### config.mk
export PLATFORM = asap7
export DESIGN_NAME = uw_framer
export DESIGN_NICKNAME = d
export VERILOG_FILES = /design/src/rtl/lrpt_pkg.sv /design/src/rtl/qpsk_rot.sv /design/src/rtl/uw_framer.sv
export SDC_FILE = /design/constraint.sdc
export NUM_CORES = 1
export LEC_CHECK = 0
export BUFFER_PORTS_ARGS = -buffer_cell BUFx4_ASAP7_75t_R
export CORE_ASPECT_RATIO = 1.2
export CORE_UTILIZATION = 40
export CORNER = WC
export DETAILED_ROUTE_END_ITERATION = 12
export PLACE_DENSITY_LB_ADDON = 0.25
export SLEW_MARGIN = 15
export SYNTH_ARGS = -nofsm -noshare
export SYNTH_HDL_FRONTEND = slang
export SYNTH_SLANG_ARGS = --single-unit
### constraint.sdc
# times in ps, capacitances in fF
create_clock -name clk -period 550 [get_ports clk]
set_input_delay 55 -clock clk [delete_from_list [all_inputs] [get_ports clk]]
set_output_delay 55 -clock clk [all_outputs]
set_load 1 [all_outputs]
### src/rtl/lrpt_pkg.sv
// Shared LRPT soft-symbol definitions: unique word, soft levels, frame sizes,
// rotation encoding and the saturating soft negation used by rotator/derotator.
package lrpt_pkg;

  localparam logic [7:0] SOFT_ONE            = 8'h7f;
  localparam logic [7:0] SOFT_ZERO           = 8'h80;
  localparam logic [7:0] UW_WORD             = 8'h27;
  localparam int         UW_LEN              = 8;
  localparam int         BYTES_PER_FRAME_DEF = 80;
  localparam int         NUM_FRAMES_DEF      = 32;

  typedef enum logic [1:0] {
    ROT_0   = 2'd0,
    ROT_90  = 2'd1,
    ROT_180 = 2'd2,
    ROT_270 = 2'd3
  } rot_t;

  // -128 has no positive counterpart, so it saturates to +127
  function automatic logic signed [7:0] soft_neg(input logic signed [7:0] x);
    return (x == 8'sh80) ? 8'sh7f : -x;
  endfunction

  function automatic logic [7:0] uw_soft(input logic b);
    return b ? SOFT_ONE : SOFT_ZERO;
  endfunction

endpackage

### src/rtl/qpsk_rot.sv
// Combinational k*90 degree rotator for one soft (I,Q) pair; shared with the
// receive-side derotator.
module qpsk_rot
  import lrpt_pkg::*;
(
  input  rot_t              rot_i,
  input  logic signed [7:0] i_i,
  input  logic signed [7:0] q_i,
  output logic signed [7:0] i_o,
  output logic signed [7:0] q_o
);

  always_comb begin
    i_o = i_i;
    q_o = q_i;
    case (rot_i)
      ROT_90: begin
        i_o = soft_neg(q_i);
        q_o = i_i;
      end
      ROT_180: begin
        i_o = soft_neg(i_i);
        q_o = soft_neg(q_i);
      end
      ROT_270: begin
        i_o = q_i;
        q_o = soft_neg(i_i);
      end
      default: begin
        i_o = i_i;
        q_o = q_i;
      end
    endcase
  end

endmodule

### src/rtl/uw_framer.sv
// Transmit framer: buffers soft QPSK pairs, inserts the unique word at the
// start of every frame and rotates the whole frameset by a latched k*90 deg.
module uw_framer
  import lrpt_pkg::*;
#(
  parameter int         BYTES_PER_FRAME = BYTES_PER_FRAME_DEF,
  parameter int         NUM_FRAMES      = NUM_FRAMES_DEF,
  parameter logic [7:0] SYNC_WORD       = UW_WORD
) (
  input  logic              clk,
  input  logic              rst_in,
  input  logic signed [7:0] soft_in_0,
  input  logic signed [7:0] soft_in_1,
  input  logic              valid_in,
  output logic              ready_out,
  input  logic [1:0]        rot_in,
  output logic signed [7:0] soft_out,
  output logic              valid_out,
  input  logic              ready_rx,
  output logic              new_frameset
);

  localparam int SW = $clog2(BYTES_PER_FRAME);
  localparam int FW = (NUM_FRAMES > 1) ? $clog2(NUM_FRAMES) : 1;
  localparam logic [SW-1:0] SYM_LAST   = SW'(BYTES_PER_FRAME - 1);
  localparam logic [SW-1:0] UW_LAST    = SW'(UW_LEN - 1);
  localparam logic [FW-1:0] FRAME_LAST = FW'(NUM_FRAMES - 1);

  typedef enum logic [1:0] {S_IDLE, S_SYNC, S_DATA} state_t;

  state_t            state_q;
  logic [SW-1:0]     sym_cnt_q;
  logic [FW-1:0]     frame_cnt_q;
  rot_t              rot_q;
  logic              valid_q;
  logic signed [7:0] soft_q;
  logic              nfs_q;

  logic signed [7:0] fifo_i_q [2];
  logic signed [7:0] fifo_q_q [2];
  logic              wr_ptr_q;
  logic              rd_ptr_q;
  logic [1:0]        fill_q;
  logic [1:0]        fill_d;
  logic              ready_q;
  logic              push;
  logic              pop;
  logic              fifo_ne;

  logic              out_free;
  logic              emit;
  logic [1:0]        uw_pair;
  rot_t              rot_sel;
  logic signed [7:0] src_i;
  logic signed [7:0] src_q;
  logic signed [7:0] rot_i_val;
  logic signed [7:0] rot_q_val;
  logic signed [7:0] sym_val;

  assign push    = valid_in && ready_q;
  assign fifo_ne = (fill_q != 2'd0);
  assign fill_d  = fill_q + 2'(push) - 2'(pop);

  always_ff @(posedge clk) begin
    if (push) begin
      fifo_i_q[wr_ptr_q] <= soft_in_0;
      fifo_q_q[wr_ptr_q] <= soft_in_1;
    end
  end

  always_ff @(posedge clk) begin
    if (rst_in) begin
      wr_ptr_q <= 1'b0;
      rd_ptr_q <= 1'b0;
      fill_q   <= 2'd0;
      ready_q  <= 1'b0;
    end else begin
      if (push) wr_ptr_q <= ~wr_ptr_q;
      if (pop)  rd_ptr_q <= ~rd_ptr_q;
      fill_q  <= fill_d;
      ready_q <= (fill_d != 2'd2);
    end
  end

  // UW pair j carries SYNC_WORD bits 7-2j (I) and 6-2j (Q)
  assign uw_pair = sym_cnt_q[2:1];
  assign src_i   = (state_q == S_DATA) ? fifo_i_q[rd_ptr_q] : uw_soft(SYNC_WORD[{~uw_pair, 1'b1}]);
  assign src_q   = (state_q == S_DATA) ? fifo_q_q[rd_ptr_q] : uw_soft(SYNC_WORD[{~uw_pair, 1'b0}]);
  assign rot_sel = (state_q == S_IDLE) ? rot_t'(rot_in) : rot_q;

  qpsk_rot u_rot (
    .rot_i (rot_sel),
    .i_i   (src_i),
    .q_i   (src_q),
    .i_o   (rot_i_val),
    .q_o   (rot_q_val)
  );

  assign sym_val  = sym_cnt_q[0] ? rot_q_val : rot_i_val;
  assign out_free = !valid_q || ready_rx;
  assign emit     = out_free && ((state_q == S_SYNC) || (state_q != S_SYNC && fifo_ne));
  assign pop      = out_free && (state_q == S_DATA) && fifo_ne && sym_cnt_q[0];

  // The IDLE->SYNC edge already loads UW symbol 0, so SYNC resumes at symbol 1
  always_ff @(posedge clk) begin
    if (rst_in) begin
      state_q     <= S_IDLE;
      sym_cnt_q   <= '0;
      frame_cnt_q <= '0;
      rot_q       <= ROT_0;
      valid_q     <= 1'b0;
      soft_q      <= '0;
      nfs_q       <= 1'b0;
    end else begin
      if (out_free) begin
        valid_q <= emit;
        nfs_q   <= emit && (state_q == S_IDLE);
        if (emit) soft_q <= sym_val;
      end
      if (emit) begin
        case (state_q)
          S_IDLE: begin
            rot_q       <= rot_t'(rot_in);
            sym_cnt_q   <= SW'(1);
            frame_cnt_q <= '0;
            state_q     <= S_SYNC;
          end
          S_SYNC: begin
            sym_cnt_q <= sym_cnt_q + SW'(1);
            if (sym_cnt_q == UW_LAST) state_q <= S_DATA;
          end
          default: begin
            if (sym_cnt_q == SYM_LAST) begin
              sym_cnt_q <= '0;
              if (frame_cnt_q == FRAME_LAST) begin
                frame_cnt_q <= '0;
                state_q     <= S_IDLE;
              end else begin
                frame_cnt_q <= frame_cnt_q + FW'(1);
                state_q     <= S_SYNC;
              end
            end else begin
              sym_cnt_q <= sym_cnt_q + SW'(1);
            end
          end
        endcase
      end
    end
  end

  assign ready_out    = ready_q;
  assign valid_out    = valid_q;
  assign soft_out     = soft_q;
  assign new_frameset = nfs_q;

endmodule

==> impl_metrics.csv, run 1 <==
group,metric,value,unit
outcome,status,"complete, no violations",
timing,fmax,1.915,GHz
job,maxCapViolCount,0,
critical_path,cp_max_fo,9,
power,pwr-share-clk,27.1,%
timing,fin_skew,5.836,ps
yosys,syn_area,55.33,sq um
power,intPower,0.0002752,W
die,coreArea,135.7,sq um
layout,diodes,0,
clocking,clock-root-buffer,"BUFx4",
clocking,cts.sinks,64,
yosys,yosys_warnings,1,
detailed_routing,route.detailed.drc,0,
die,fp.dieH,14.88,um
timing,worstMarginPinSlew,222.8,ps
die,ios,33,
detailed_routing,wl,993,um
clocking,htreeDepth,3,
yosys,syn_nets,468,
yosys,ys_seq_area_share,33.73,%
min_path,min_path_type,"in -> reg",
critical_path,critical-path-max-stage-delay,99,ps
global_route,grt_pass1_vias,3522,
clocking,clock_latency,89,ps
power,p_leak,795.5,nW
placed_design,place_congestion,0.5797,
timing,hold_violations,0,
clocking,hold_buffers,1,
detailed_routing,wire_per_inst,1.724,um
layout,num-nets-final,500,
clocking,clkTransAtPathRegs,33,ps
layout,final_common_cell,"DFFHQNx1",
timing,finalCritPeriodShare,94.94,%
die,rows,47,
critical_path,crit_required,637,ps
yosys,ys_top_cells_by_area,"DFFHQNx1 34%, AO21x1 10%, NOR2x1 6.3%",
power,sw_frac_of_total,28.38,%
global_route,grt_pass1_wl,1652,um
placed_design,placed_area,59.98,sq um
clocking,cts_tree,"built",
layout,mostFrequentLayoutCells,"64 x DFFHQNx1, 63 x AO21x1, 41 x BUFx4",
die,dieArea,189.6,sq um
global_route,grt_max_degree,34,
layout,fin_area,62.40,sq um
critical_path,arrival,609,ps
detailed_routing,dr.pass1.iters,4,
layout,post-route-util,45.99,%
critical_path,worst-path-buf-inv,1,
critical_path,critical_path_class,"reg -> reg",
detailed_routing,drt-initial-drc-count,102,
global_route,grtUsageTotal,6.576,%
critical_path,cpMaxStageDelayCell,"DFFHQNx1",
layout,drive_gt1_share,35.06,%
timing,min_period,522.1,ps
power,seqPwrFrac,41.8,%
detailed_routing,num_vias,3778,
timing,final_max_slew_viol_count,0,
timing,holdWs,7.324,ps
global_route,overflow,0,
yosys,synth.distinct_cells,33,
power,ir_drop,0.002121,V
clocking,cts_buffers,9,
clocking,cts_setup_buffers,0,
timing,tns,0,ps
clocking,cts.path.max_buffers,2,
critical_path,cp_top_family,"compound AO/OA/AOI/OAI gates",
yosys,synth_top_area_cell,"DFFHQNx1",
detailed_routing,vias_per_cell,6.559,
detailed_routing,antenna_left,0,
power,power_density,6175,nW/um^2
timing,rsz0062_at_grt,"no",
critical_path,worstPathCellList,"BUFx2, AND2x2, OA21x2, XNOR2x2, AND2x2, AO221x1, AO221x1, OA21x2",
layout,syn2layout_area_growth,12.78,%
timing,finalSetupViolCount,0,
placed_design,dp_hpwl,764.3,um
yosys,synth_top_area_share,33.73,%
yosys,ys_ff_latch,64,
yosys,synthCells,446,
clocking,ctsResizeCount,0,
die,start_util,40.78,%
yosys,avgSynthCellArea,0.1241,sq um
power,comb_power_share,31.1,%
critical_path,crit_path_end_kind,"flip-flop",
power,p_switching,0.0001094,W
power,finalPower,0.0003853,W
timing,slew_headroom,30.38,%
placed_design,io_buffers,32,
critical_path,cp-start-kind,"flip-flop",
die,die_x,12.74,um
path summary, 6_finish.rpt:
path / from / endpoint / slack [ps] / cells after the start
setup / recovery: state_q[1]$_SDFFE_PP0P_ / soft_out[4]$_SDFFE_PP0P_ / 28 / 8
hold / removal: soft_in_0[3] / fifo_i_q[0][3]$_DFFE_PP_ / 7 / 2
setup reg to reg: state_q[1]$_SDFFE_PP0P_ / soft_out[4]$_SDFFE_PP0P_ / 28 / 8
hold reg to reg: soft_out[7]$_SDFFE_PP0P_ / soft_out[7]$_SDFFE_PP0P_ / 95 / 2
worst reg2reg max path, stage delays in order, from the launching register on:
cell and delay, ps:
DFFHQNx1 99, BUFx2 63, AND2x2 57, OA21x2 44, XNOR2x2 73, AND2x2 50, AO221x1 48, AO221x1 48
OA21x2 37
registers in the layout, indices dropped and copies added (netlist names), named ones only:
name	cells
rot_q	2
new_frameset	1
state_q	2
frame_cnt_q	5
fill_q	2
valid_out	1
fifo_q_q	16
fifo_i_q	16
ready_out	1
sym_cnt_q	7
wr_ptr_q	1
rd_ptr_q	1
soft_out	8
power groups by stage:
stage | sequential [W] | clock, W | combinational [W]
after floorplan | 0.000163 | 0 | 0.000101
after global placement | 0.000165 | 0 | 0.000119
after detailed placement | 0.000165 | 0 | 0.000120
after CTS | 0.000161 | 0.000106 | 0.000120
after global routing | 0.000162 | 0.000109 | 0.000127
final | 0.000161 | 0.000104 | 0.000120
cells by family (layout without fill, tap and decap cells):
family          after synthesis  count (layout)  share of synthesized area, %
buf+inv                      57              93                         7.036
compound gates              159             159                         30.57
flops                        64              64                         33.73
xor+xnor                     11              11                         3.188
simple gates                155             155                         25.48
metal layers:
metal	routed length [um]	GRT usage [%]	vias to the layer above
M5	33	2.310	0
M4	53	1.758	29
M6	0	0	0
M3	490	13.03	125
M1	-	-	1612
M7	0	0	-
M2	416	14.88	2012
synth_stat cells (all sizes together):
library cell and number:
AO221 7, NOR3 2, AO32 4, INV 28, OR2 18, NOR2 40, NAND3 2, DFFHQN 64
OA211 12, AND3 8, AND2 32, AOI211 3, OAI21 26, OA31 1, OR5 1, AO22 3
AO21 64, AOI21 9, AND4 6, AOI22 2, OAI22 1, XNOR2 4, NAND2 20, OR3 17
XOR2 7, OR4 9, OA21 27, BUF 29
final cells by class:
type / instances / area, sq um
well taps: 94 / 2.741
clock inverters: 2 / 0.1458
repair buffers: 50 / 4.593
multi-input cells: 325 / 32.78
inverters: 28 / 1.283
flip-flops and latches: 64 / 18.66
fillers: 712 / 73.28
clock buffers: 13 / 2.202
through the flow:
| step | setup slack, ps | instances |
|---|---|---|
| 2_1_floorplan | 54.72 | 446 |
| 3_3_place_gp | 39.96 | 560 |
| 3_5_place_dp | 40.34 | 560 |
| 4_1_cts | 31.61 | 576 |
| 5_1_grt | 17.10 | 576 |
| 6_report | 27.85 | 576 |
Power figures use the tool's default switching activity.
==> inputs of run 2 (changes only) <==
SETUP_SLACK_MARGIN = 50.0   (was default)
==> impl_metrics.csv, run 2 (synthesis results as in run 1) <==
group,metric,value,unit
layout,num-nets-final,503,
global_route,grtUsagem3,13.08,%
detailed_routing,route.detailed.drc,0,
clocking,cts.sinks,64,
layout,final_common_cell,"DFFHQNx1",
clocking,clkTransAtPathRegs,33,ps
global_route,grtUsageTotal,6.591,%
critical_path,worstPathCellList,"BUFx6f, AND2x2, OA21x2, XNOR2x2, AND2x2, AO221x1, AO221x1, OA21x2",
critical_path,arrival,582,ps
critical_path,critical_path_class,"reg -> reg",
global_route,use_m2,14.90,%
critical_path,ff2ff_setup_slack,55,ps
clocking,cts_tree,"built",
detailed_routing,antenna_left,0,
placed_design,io_buffers,32,
detailed_routing,num_vias,3819,
detailed_routing,wire_per_inst,1.731,um
placed_design,dp_hpwl,764.3,um
timing,fin_skew,5.607,ps
global_route,top_usage_layer,"M2",
min_path,min_path_type,"in -> reg",
clocking,clock_latency,89,ps
die,ios,33,
timing,worstMarginPinSlew,222.3,ps
timing,final_max_slew_viol_count,0,
layout,drive_gt1_share,35.88,%
layout,multi_input_comb_area,32.85,sq um
power,p_leak,815.4,nW
timing,slew_headroom,30.52,%
critical_path,r2r-start,"state_q[1]$_SDFFE_PP0P_",
global_route,grt_pass1_wl,1655,um
outcome,status,"complete, no violations",
layout,mostFrequentLayoutCells,"63 x DFFHQNx1, 62 x AO21x1, 41 x BUFx4",
detailed_routing,dr.pass1.iters,6,
power,ir_drop,0.002125,V
clocking,htreeDepth,3,
critical_path,cpMaxStageDelayCell,"DFFHQNx1",
placed_design,place_congestion,0.5797,
global_route,grt_pass1_vias,3528,
global_route,grt_max_degree,34,
min_path,min_path_cells,2,
layout,finalNonFillerCells,579,
timing,rsz0062_at_grt,"yes",
critical_path,crit_required,637,ps
die,start_util,40.78,%
min_path,hold_path_end,"fifo_i_q[1][7]$_DFFE_PP_",
critical_path,cp_max_fo,8,
timing,min_period,495.5,ps
critical_path,cp-start-kind,"flip-flop",
timing,fmax,2.018,GHz
die,dieArea,189.6,sq um
placed_design,placed_cells,560,
die,rows,47,
timing,tns,0,ps
critical_path,reg2regPathDepth,8,
min_path,worstHoldStart,"soft_in_0[7]",
die,coreArea,135.7,sq um
layout,diodes,0,
detailed_routing,wl,1002,um
layout,regArea,18.68,sq um
timing,finalSetupViolCount,0,
global_route,m4_usage,1.758,%
clocking,cts.path.max_buffers,2,
clocking,clock-root-buffer,"BUFx4",
global_route,overflow,0,
critical_path,crit_path_end_kind,"flip-flop",
job,maxCapViolCount,0,
detailed_routing,drt-initial-drc-count,123,
timing,finalCritPeriodShare,90.09,%
die,die_x,12.74,um
critical_path,critical-path-max-stage-delay,104,ps
detailed_routing,vias_per_cell,6.596,
power,power_density,6125,nW/um^2
die,fp.dieH,14.88,um
critical_path,timing.rr.end,"soft_out[4]$_SDFFE_PP0P_",
layout,fillers,710,
clocking,cts_buffers,9,
layout,syn2layout_area_growth,13.78,%
timing,hold_violations,0,
==> run 2: changes by cell type in the layout (fill, tap and decap cells not counted), sizes merged <==
| cell | change |
|---|---|
| BUF | +3 |
==> run 2: where the power goes <==
group / leakage [nW] / internal (W) / switching, W
Sequential: 184 / 0.000146 / 0.0000153
Clock: 45.3 / 0.0000645 / 0.0000396
Combinational: 586 / 0.0000653 / 0.0000544
Total: 815 / 0.000276 / 0.000109
==> run 2: area by class of cell <==
type,instances,share of cell area (%)
multi-input combinational,325,52.18
inverter,28,2.061
clock inverter,2,0.2316
tap,94,4.354
sequential,64,29.67
clock buffer,13,3.497
timing repair buffer,53,8.013
==> run 2: per-stage QoR <==
stage               instance area (sq um)  util (%)  total power, W  hold slack [ps]  setup WS (ps)
finish                              62.96     46.40       0.0003856            7.324          54.51
detailed placement                  59.98     44.21       0.0002851            92.15          40.34
global placement                    59.98     44.21       0.0002843            91.72          39.96
floorplan                           55.33         -       0.0002635            67.72          54.72
global route                        62.96     46.40       0.0003991           0.5940          42.46
CTS                                 62.56     46.11       0.0003881            3.949          52.53
==> run 2: worst max-delay path, delay by kind of cell, from the launching register on <==
family,cells,cell delay (ps)
compound gates,4,175
xor+xnor,1,73
buf+inv,1,44
simple gates,2,94
flops,1,104
==> run 2: how the worst max path moves through the flow <==
stage               slack, ps                     endpoint                       from
detailed placement         40     soft_out[4]$_SDFFE_PP0P_    state_q[1]$_SDFFE_PP0P_
finish                     55     soft_out[4]$_SDFFE_PP0P_    state_q[1]$_SDFFE_PP0P_
global route               42     soft_out[4]$_SDFFE_PP0P_    state_q[1]$_SDFFE_PP0P_
floorplan                  55  frame_cnt_q[2]$_SDFFE_PP0P_  sym_cnt_q[0]$_SDFFE_PP0P_
CTS                        53     soft_out[4]$_SDFFE_PP0P_    state_q[1]$_SDFFE_PP0P_
global placement           40     soft_out[4]$_SDFFE_PP0P_    state_q[1]$_SDFFE_PP0P_
==> run 2: layer usage <==
metal	up-vias	wire, um
M3	157	497
M7	-	0
M5	0	33
M2	2015	412
M6	0	0
M1	1618	-
M4	29	59
==> run 2: what timing repair did <==
| action | CTS | global route |
|---|---|---|
| endpoints found under the setup margin | 8 | 6 |
| gates resized for setup | 5 | 3 |
| hold endpoints to repair | 5 | 0 |
| setup buffers | 0 | 3 |
| pin swaps | 0 | 2 |
| hold buffers | 1 | 0 |
==> inputs of run 3 (changes only) <==
CORE_MARGIN = 0.5   (was default)
clock period = 430 ps   (was 550 ps; I/O delays follow)
==> impl_metrics.csv, run 3 (synthesis results as in run 1) <==
group,metric,value,unit
critical_path,crit_required,502,ps
timing,finalSetupViolCount,12,
timing,hold_violations,0,
placed_design,dp_hpwl,812.1,um
clocking,clock_latency,92,ps
critical_path,timing.rr.end,"soft_out[4]$_SDFFE_PP0P_",
die,dieArea,162.9,sq um
placed_design,io_buffers,32,
outcome,status,"finished, violations left",
layout,final_common_cell,"BUFx2",
clocking,cts_buffers,9,
min_path,min_path_type,"in -> reg",
timing,fmax,2.196,GHz
critical_path,critical-path-max-stage-delay,83,ps
global_route,grtUsageTotal,8.426,%
layout,diodes,0,
global_route,grt_pass1_wl,1782,um
timing,layout_setup_ws,-25.47,ps
critical_path,crit_top_cell,"OA21x2",
clocking,clock-root-buffer,"BUFx4",
die,start_util,40.78,%
layout,finalNonFillerCells,678,
power,power_density,7219,nW/um^2
layout,syn2layout_area_growth,28.33,%
detailed_routing,wire_per_inst,1.566,um
detailed_routing,num_vias,4266,
layout,num-nets-final,601,
critical_path,arrival,527,ps
die,rows,47,
placed_design,dp_slack,-42.36,ps
clocking,htreeDepth,3,
power,ir_drop,0.002235,V
clocking,cts.path.max_buffers,2,
critical_path,cp_max_fo,12,
clocking,clkTransAtPathRegs,31,ps
layout,drive_gt1_share,47.95,%
die,die_x,11.74,um
timing,final_max_slew_viol_count,0,
timing,worstMarginPinSlew,149.7,ps
die,fp.dieH,13.88,um
timing,fin_skew,6.093,ps
timing,min_period,455.5,ps
critical_path,cp-start-kind,"flip-flop",
placed_design,place_congestion,0.5692,
detailed_routing,antenna_left,0,
critical_path,ff2ff_setup_slack,-25,ps
timing,rsz0062_at_grt,"yes",
critical_path,worstPathCellList,"BUFx6f, OR2x2, OAI21x1, OA21x2, OR4x1, NOR3x1, AO221x1, OA21x2",
power,p_leak,982.7,nW
critical_path,crit_path_end_kind,"flip-flop",
detailed_routing,dr.pass1.iters,4,
critical_path,crit_end,"soft_out[4]$_SDFFE_PP0P_",
layout,mostFrequentLayoutCells,"96 x BUFx2, 64 x DFFHQNx1, 57 x AO21x1",
detailed_routing,wl,1062,um
critical_path,reg2regPathDepth,8,
timing,slew_headroom,53.23,%
critical_path,cpMaxStageDelayCell,"OR4x1",
detailed_routing,drt-initial-drc-count,51,
detailed_routing,vias_per_cell,6.292,
clocking,cts_tree,"built",
placed_design,placed_cells,619,
detailed_routing,route.detailed.drc,0,
job,maxCapViolCount,0,
global_route,grt_max_degree,34,
die,ios,33,
global_route,overflow,0,
die,coreArea,135.7,sq um
outcome,violations,"setup timing",
timing,finalCritPeriodShare,105.9,%
critical_path,critical_path_class,"reg -> reg",
clocking,cts.sinks,64,
global_route,grt_pass1_vias,4025,
[run 3: changes by cell type in the layout (fill, tap and decap cells not counted), moves of 2 or more]
cell	previous run	this run
AO21x1	62	57
BUFx2	16	96
INVx6	0	2
INVx3	3	0
AO21x2	2	7
BUFx3	2	14
BUFx6f	3	10
[run 3: worst min path at each step]
stage          cells past startpoint  slack, ps                        end         start
4_1_cts                            4          6  new_frameset$_SDFFE_PP0P_      ready_rx
2_1_floorplan                      1         56   fifo_i_q[1][0]$_DFFE_PP_  soft_in_0[0]
5_1_grt                            4          8  new_frameset$_SDFFE_PP0P_      ready_rx
3_3_place_gp                       2         81       fill_q[1]$_SDFF_PP0_        rst_in
3_5_place_dp                       2         81       fill_q[1]$_SDFF_PP0_        rst_in
6_report                           4         11  new_frameset$_SDFFE_PP0P_      ready_rx
[run 3: where the power goes]
part / internal [W] / switching [W] / leakage [nW] / total [W]
sequential: 0.000186 / 0.0000184 / 183 / 0.000205
clock: 0.0000713 / 0.0000484 / 38.0 / 0.000120
combinational: 0.000109 / 0.0000786 / 762 / 0.000188
[run 3: final cells by class]
| cell class | instances | area [sq um] |
|---|---|---|
| clock buffers | 16 | 2.100 |
| inverters | 28 | 1.414 |
| fillers | 698 | 64.68 |
| repair buffers | 150 | 12.85 |
| multi-input cells | 326 | 33.24 |
| flip-flops and latches | 64 | 18.66 |
| well taps | 94 | 2.741 |
[run 3: metal layers]
metal / up-vias / track usage [%] / part of all wire [%] / wire (um)
M1: 1816 / - / - / -
M2: 2228 / 18.44 / 41 / 433
M3: 180 / 17.05 / 50 / 534
M4: 42 / 2.432 / 5.5 / 58
M5: 0 / 3.096 / 3.3 / 35
M6: 0 / 0 / 0 / 0
M7: - / 0 / 0 / 0
[run 3: critical path: cells and delay by family, from the launching register on]
| kind | cells | cell delay, ps |
|---|---|---|
| buffers and inverters | 1 | 39 |
| AOI/OAI and AO/OA | 4 | 144 |
| and+or+nand+nor | 3 | 168 |
| DFF | 1 | 83 |
[run 3: metrics by stage]
| step | power [W] | hold WS (ps) | instance area, sq um | TNS (ps) | util, % |
|---|---|---|---|---|---|
| 2_1_floorplan | 0.0003402 | 55.72 | 55.91 | -477.0 | - |
| 3_3_place_gp | 0.0003843 | 80.82 | 65.16 | -193.5 | 48.02 |
| 3_5_place_dp | 0.0003852 | 80.51 | 65.16 | -291.7 | 48.02 |
| 4_1_cts | 0.0005094 | 6.368 | 69.91 | -185.5 | 51.53 |
| 5_1_grt | 0.0005297 | 8.283 | 71.00 | -346.8 | 52.33 |
| 6_report | 0.0005126 | 10.75 | 71.00 | -182.0 | 52.33 |
[run 3: what timing repair did]
| action | CTS | global route |
|---|---|---|
| pin swaps | 19 | 11 |
| setup buffers | 12 | 11 |
| gates resized for setup | 16 | 14 |
| endpoints found under the hold margin | 38 | 0 |
| cloned | 1 | 0 |
| setup endpoints to repair | 25 | 27 |
| hold buffers | 19 | 0 |
